File: src/rtl/mem_pkg.sv
// Shared types and defaults for the data-memory responder: FSM states,
// default geometry, and the byte-address to word-index/error decode.
package mem_pkg;

  localparam int DEF_DATA_W  = 32;
  localparam int DEF_ADDR_W  = 8;
  localparam int DEF_DEPTH   = 64;
  localparam int DEF_LATENCY = 2;
  localparam int CNT_W       = 4;

  typedef enum logic [1:0] {
    IDLE,
    WAIT,
    RESP
  } state_e;

  typedef struct packed {
    logic [29:0] idx;
    logic        err;
  } addr_dec_t;

  // Addresses arrive zero-extended to 32 bits, so this works for any ADDR_W up to 32.
  function automatic addr_dec_t decode_addr(input logic [31:0] addr,
                                            input logic [31:0] depth);
    addr_dec_t dec;
    dec.idx = addr[31:2];
    dec.err = (addr[1:0] != 2'b00) || ({2'b00, dec.idx} >= depth);
    return dec;
  endfunction

endpackage

File: src/rtl/dmem_array.sv
// Word-organised storage: one synchronous write port, one combinational
// read port, contents cleared by the asynchronous reset.
module dmem_array #(
  parameter int DATA_W = 32,
  parameter int DEPTH  = 64,
  parameter int IDX_W  = 6
) (
  input  logic              clk,
  input  logic              rst_n,
  input  logic              we,
  input  logic [IDX_W-1:0]  idx,
  input  logic [DATA_W-1:0] wdata,
  output logic [DATA_W-1:0] rdata
);

  logic [DATA_W-1:0] mem_q [DEPTH];

  // NOTE: this array is built from flops rather than a RAM macro because the
  // block must come out of reset with every word cleared; a RAM cannot be reset.
  always_ff @(posedge clk or negedge rst_n) begin
    if (!rst_n) begin
      for (int i = 0; i < DEPTH; i++) begin
        mem_q[i] <= '0;
      end
    end else if (we) begin
      mem_q[idx] <= wdata;
    end
  end

  assign rdata = mem_q[idx];

endmodule

File: src/rtl/dmem_responder.sv
// Load/store responder: accepts one word request, waits LATENCY cycles,
// performs the access, then holds the response until it is consumed.
module dmem_responder
  import mem_pkg::*;
#(
  parameter int DATA_W  = DEF_DATA_W,
  parameter int ADDR_W  = DEF_ADDR_W,
  parameter int DEPTH   = DEF_DEPTH,
  parameter int LATENCY = DEF_LATENCY
) (
  input  logic              clk,
  input  logic              reset,
  input  logic              req_valid,
  output logic              req_ready,
  input  logic              req_we,
  input  logic [ADDR_W-1:0] req_addr,
  input  logic [DATA_W-1:0] req_wdata,
  output logic              rsp_valid,
  input  logic              rsp_ready,
  output logic [DATA_W-1:0] rsp_rdata,
  output logic              rsp_err
);

  localparam int IDX_W = (DEPTH > 1) ? $clog2(DEPTH) : 1;

  state_e            state_q, state_d;
  logic [CNT_W-1:0]  cnt_q, cnt_d;
  logic              we_q, we_d;
  logic [ADDR_W-1:0] addr_q, addr_d;
  logic [DATA_W-1:0] wdata_q, wdata_d;
  logic [DATA_W-1:0] rdata_q, rdata_d;
  logic              err_q, err_d;

  addr_dec_t         dec;
  logic [IDX_W-1:0]  word_idx;
  logic [DATA_W-1:0] mem_rdata;
  logic              mem_we;
  logic              unused_idx_hi;

  assign dec           = decode_addr(32'(addr_q), 32'(DEPTH));
  assign word_idx      = dec.idx[IDX_W-1:0];
  assign unused_idx_hi = ^dec.idx[29:IDX_W];

  // The store lands on the same edge that moves WAIT to RESP; erroring stores never write.
  assign mem_we = (state_q == WAIT) && (cnt_q == '0) && we_q && !dec.err;

  dmem_array #(
    .DATA_W (DATA_W),
    .DEPTH  (DEPTH),
    .IDX_W  (IDX_W)
  ) u_array (
    .clk   (clk),
    .rst_n (reset),
    .we    (mem_we),
    .idx   (word_idx),
    .wdata (wdata_q),
    .rdata (mem_rdata)
  );

  // NOTE: every variable gets its hold value first, so no path through the
  // case leaves one unassigned and no latch is inferred.
  always_comb begin
    state_d = state_q;
    cnt_d   = cnt_q;
    we_d    = we_q;
    addr_d  = addr_q;
    wdata_d = wdata_q;
    rdata_d = rdata_q;
    err_d   = err_q;
    unique case (state_q)
      IDLE: begin
        if (req_valid) begin
          we_d    = req_we;
          addr_d  = req_addr;
          wdata_d = req_wdata;
          cnt_d   = CNT_W'(LATENCY);
          state_d = WAIT;
        end
      end
      WAIT: begin
        if (cnt_q != '0) begin
          cnt_d = cnt_q - CNT_W'(1);
        end else begin
          err_d   = dec.err;
          rdata_d = (we_q || dec.err) ? '0 : mem_rdata;
          state_d = RESP;
        end
      end
      RESP: begin
        if (rsp_ready) begin
          state_d = IDLE;
        end
      end
      default: state_d = IDLE;
    endcase
  end

  // NOTE: state registers use non-blocking assignment so every flop samples
  // the pre-edge values regardless of statement order.
  always_ff @(posedge clk or negedge reset) begin
    if (!reset) begin
      state_q <= IDLE;
      cnt_q   <= '0;
      we_q    <= 1'b0;
      addr_q  <= '0;
      wdata_q <= '0;
      rdata_q <= '0;
      err_q   <= 1'b0;
    end else begin
      state_q <= state_d;
      cnt_q   <= cnt_d;
      we_q    <= we_d;
      addr_q  <= addr_d;
      wdata_q <= wdata_d;
      rdata_q <= rdata_d;
      err_q   <= err_d;
    end
  end

  assign req_ready = (state_q == IDLE);
  assign rsp_valid = (state_q == RESP);
  assign rsp_rdata = rdata_q;
  assign rsp_err   = err_q;

endmodule
File: config.mk
export PLATFORM = ihp-sg13g2
export DESIGN_NAME = dmem_responder
export DESIGN_NICKNAME = d
export VERILOG_FILES = /design/src/rtl/mem_pkg.sv /design/src/rtl/dmem_array.sv /design/src/rtl/dmem_responder.sv
export SDC_FILE = /design/constraint.sdc
export NUM_CORES = 2
export LEC_CHECK = 0
export ABC_CLOCK_PERIOD_IN_PS = 4400
export BUFFER_PORTS_ARGS = -buffer_cell sg13g2_buf_2
export CORE_ASPECT_RATIO = 0.6
export CORE_UTILIZATION = 40
export DETAILED_ROUTE_END_ITERATION = 10
export GPL_ROUTABILITY_DRIVEN = 0
export PLACE_DENSITY = 0.54
export REMOVE_ABC_BUFFERS = 1
export SLEW_MARGIN = 20
export SYNTH_ARGS = -nofsm -noshare
export SYNTH_HDL_FRONTEND = slang
export SYNTH_SLANG_ARGS = --single-unit
File: constraint.sdc
create_clock -name clk -period 4.4 [get_ports clk]
set_input_delay 0.66 -clock clk [delete_from_list [all_inputs] [get_ports clk]]
set_output_delay 0.66 -clock clk [all_outputs]
set_load 0.05 [all_outputs]
==> results by group <==
Timing
  • Slew Viols, Final: 0
  • Setup violators final: 0
  • Clk_skew: 0.0155 ns
  • Slew @ Worst Pin: 0.967 ns
  • Max Freq: 293 MHz
  • Normalized max-slew margin: 0.614
  • TNS Setup: 0 ns
  • Max-fanout violation count: 2
  • Final Hold Viols: 0
  • Period utilization: 0.775
  • RSZ-0062 raised after global routing: no
  • Final Critical Period: 3.41 ns
  • Hold_ws: 0.288 ns

Yosys
  • Total number of yosys warnings: 1
  • Post-synth cell types: 34
  • Post-synthesis compound-gate area fraction: 0.0635
  • Top_reg_cell synth: dfrbpq_1
  • Post-synthesis mux area share: 0.265
  • Syn_area_per_cell: 26.0 um2
  • Main combinational cell family by area after synthesis: multiplexers
  • Post-synthesis simple-gate area fraction: 0.0224
  • Synthesized-area fraction occupied by xor and xnor cells: 0
  • Syn Std Cell Area: 188000 um2
  • Seq cells post-synth: 2128
  • Sequential fraction of the synthesis area: 0.556
  • Cells after Synth: 7211

Pwr
  • Power per cell area: 314 nW/um2
  • Sw Share: 0.276
  • Max VDD drop: 9140 uV
  • P_sw: 0.0173 W
  • Clk pwr share: 0.311
  • Int Pwr: 0.0454 W
  • Logic gate share of total power: 0.224
  • Register share of total power: 0.464
  • Leakage Power: 18000 nW

Clocking
  • Clock Tree Buf Depth: 4
  • Worst-path clk slew: 0.03 ns
  • Setup bufs post-CTS: 0
  • Cts repair resizes: 0
  • Clock sinks: 2128
  • Worst-skew pair later-pin latency: 0.45 ns
  • CTS buffer count: 339
  • CTS Hold Bufs: 0
  • H-tree levels: 6
  • Root Driver: buf_16
  • CTS tree: done

Drt
  • Via density: 7.82
  • Initial DRC count: 4032
  • WL final: 528 mm
  • Final ANT Viol Nets: 0
  • Per-cell routed wire length: 63.7 um
  • # DRC: 0
  • DR vias: 64800
  • DRT Pass-1 Iters: 5

Die
  • Chip height: 565 um
  • Total core area: 464000 um2
  • Top-Level Pins: 80
  • Starting density of the core: 0.404
  • Row Count: 139
  • Tapcell count: 0
  • Die X: 919 um
  • Die area: 520000 um2

Global route
  • Gr ovfl total: 0
  • Initial antenna violation count: 7
  • Number of global-route vias before repair: 71000
  • GRT Total Usage: 0.126
  • Largest net degree at the start of global routing: 9
  • First-pass GRT wire length: 712 mm

Final layout
  • Most common cell after layout, fill and taps aside: mux2_1
  • Fillers: 25700
  • Synthesis-to-finish area growth: 6.53%
  • Share of cells above drive strength 1: 0.0846
  • Layout net count: 8272
  • Most frequent cells in the layout: mux2_1 (2483), dfrbpq_1 (2128), buf_1 (1319)
  • Final Cell Area: 200000 um2

Setup path
  • Critical Path Sink Type: register
  • Crit Path Category: reg2reg
  • Data required time of the critical path: 4.68 ns
  • Startpoint Class: register
  • Critical path arrival: 3.69 ns
  • Crit-path max FO: 8

Outcome
  • Failing checks: max-fanout violations
  • Outcome: finished, violations left

Place
  • DP Area: 182000 um2
  • IO Port Bufs: 79
  • Post-DP HPWL: 404 mm

Min path
  • Hold crit path type: reg2reg

Run
  • Maxcap violations: 0
## power by group through the flow
stage               registers, W  clock network (W)  logic, W
finish                    0.0291             0.0195    0.0141
floorplan                 0.0302                  0   0.00772
global placement          0.0293                  0    0.0137
detailed placement        0.0293                  0    0.0137
global route              0.0292             0.0201    0.0147
CTS                       0.0291             0.0193    0.0138
## metrics by stage
| stage | std cells | util | setup slack [ns] | total power, W |
|---|---|---|---|---|
| after floorplan | 6340 | - | -7.94 | 0.0380 |
| after global placement | 7886 | 0.392 | 1.10 | 0.0430 |
| after detailed placement | 7886 | 0.392 | 1.15 | 0.0431 |
| after CTS | 8279 | 0.430 | 1.10 | 0.0622 |
| after global routing | 8279 | 0.430 | 0.924 | 0.0640 |
| final | 8288 | 0.430 | 0.990 | 0.0627 |
## per-layer routing
metal | GRT usage | vias to the layer above | wire length [um]
Metal5 | 0.00631 | - | 7870
Metal4 | 0.00260 | 144 | 12100
Metal3 | 0.256 | 1513 | 292000
Metal2 | 0.235 | 32800 | 216000
Metal1 | - | 30300 | -
## cell usage after synthesis, types with 3 or more instances
| cell | count | share of area |
|---|---|---|
| a21o_1 | 22 | 0.0015 |
| a21oi_1 | 187 | 0.0090 |
| a221oi_1 | 218 | 0.017 |
| a22oi_1 | 414 | 0.024 |
| and2_1 | 28 | 0.0014 |
| and3_1 | 4 | 0.00027 |
| buf_1 | 281 | 0.011 |
| buf_16 | 193 | 0.047 |
| buf_2 | 117 | 0.0057 |
| buf_4 | 117 | 0.0091 |
| buf_8 | 163 | 0.021 |
| dfrbpq_1 | 2128 | 0.56 |
| inv_1 | 19 | 0.00055 |
| inv_2 | 3 | 0.00012 |
| mux2_1 | 2483 | 0.24 |
| mux4_1 | 120 | 0.024 |
| nand2_1 | 110 | 0.0043 |
| nand2_2 | 8 | 0.00046 |
| nand2b_1 | 23 | 0.0011 |
| nand3_1 | 28 | 0.0014 |
| nand4_1 | 8 | 0.00046 |
| nor2_1 | 168 | 0.0065 |
| nor2_2 | 65 | 0.0038 |
| nor2b_1 | 10 | 0.00048 |
| nor3_1 | 10 | 0.00048 |
| nor4_1 | 16 | 0.00093 |
| o21ai_1 | 251 | 0.012 |
| or2_1 | 11 | 0.00053 |
## path summary, 6_finish.rpt
path	from	to	slack (ns)	cells past startpoint
worst max register to register	addr_q[6]	rsp_rdata[8]	0.99	10
max in group asynchronous	reset	u_array.mem_q[1990]	2.25	6
worst max-delay path	addr_q[6]	rsp_rdata[8]	0.99	10
worst min-delay path	rsp_rdata[7]	rsp_rdata[7]	0.29	2
worst min register to register	rsp_rdata[7]	rsp_rdata[7]	0.29	2
min in group asynchronous	reset	u_array.mem_q[1988]	0.81	2
## registers in the layout, indices dropped and copies added, names as in the netlist
register,count
u_array.mem_q,2048
cnt_q,4
addr_q,8
rsp_rdata,32
wdata_q,32
we_q,1
state_q,2
rsp_err,1
## logic make-up (layout without fill, tap and decap cells)
logic type             Yosys count  after routing
flip-flops                    2128           2128
multiplexers                  2603           2603
AO/OA/AOI/OAI                 1092           1092
other                            0              9
buffers and inverters          894           1962
AND/OR/NAND/NOR                494            494
## worst max-delay path: stages, from the launching register on
cell,delay (ns)
dfrbpq_1,0.26
buf_1,0.24
inv_2,0.16
nor2_1,0.62
buf_2,0.47
buf_1,0.28
buf_1,0.32
o21ai_1,0.45
o21ai_1,0.23
nor4_1,0.10
o21ai_1,0.09
## area by class of cell
| type | instances | area (um2) | area share |
|---|---|---|---|
| diodes | 9 | 49.0 | 0.000245 |
| clock buffers | 393 | 17800 | 0.0892 |
| inverters | 23 | 136 | 0.000681 |
| multi-input cells | 4189 | 65700 | 0.329 |
| flip-flops and latches | 2128 | 104000 | 0.522 |
| repair buffers | 1546 | 11800 | 0.0589 |
No activity file was read; power rests on OpenSTA's default activity.
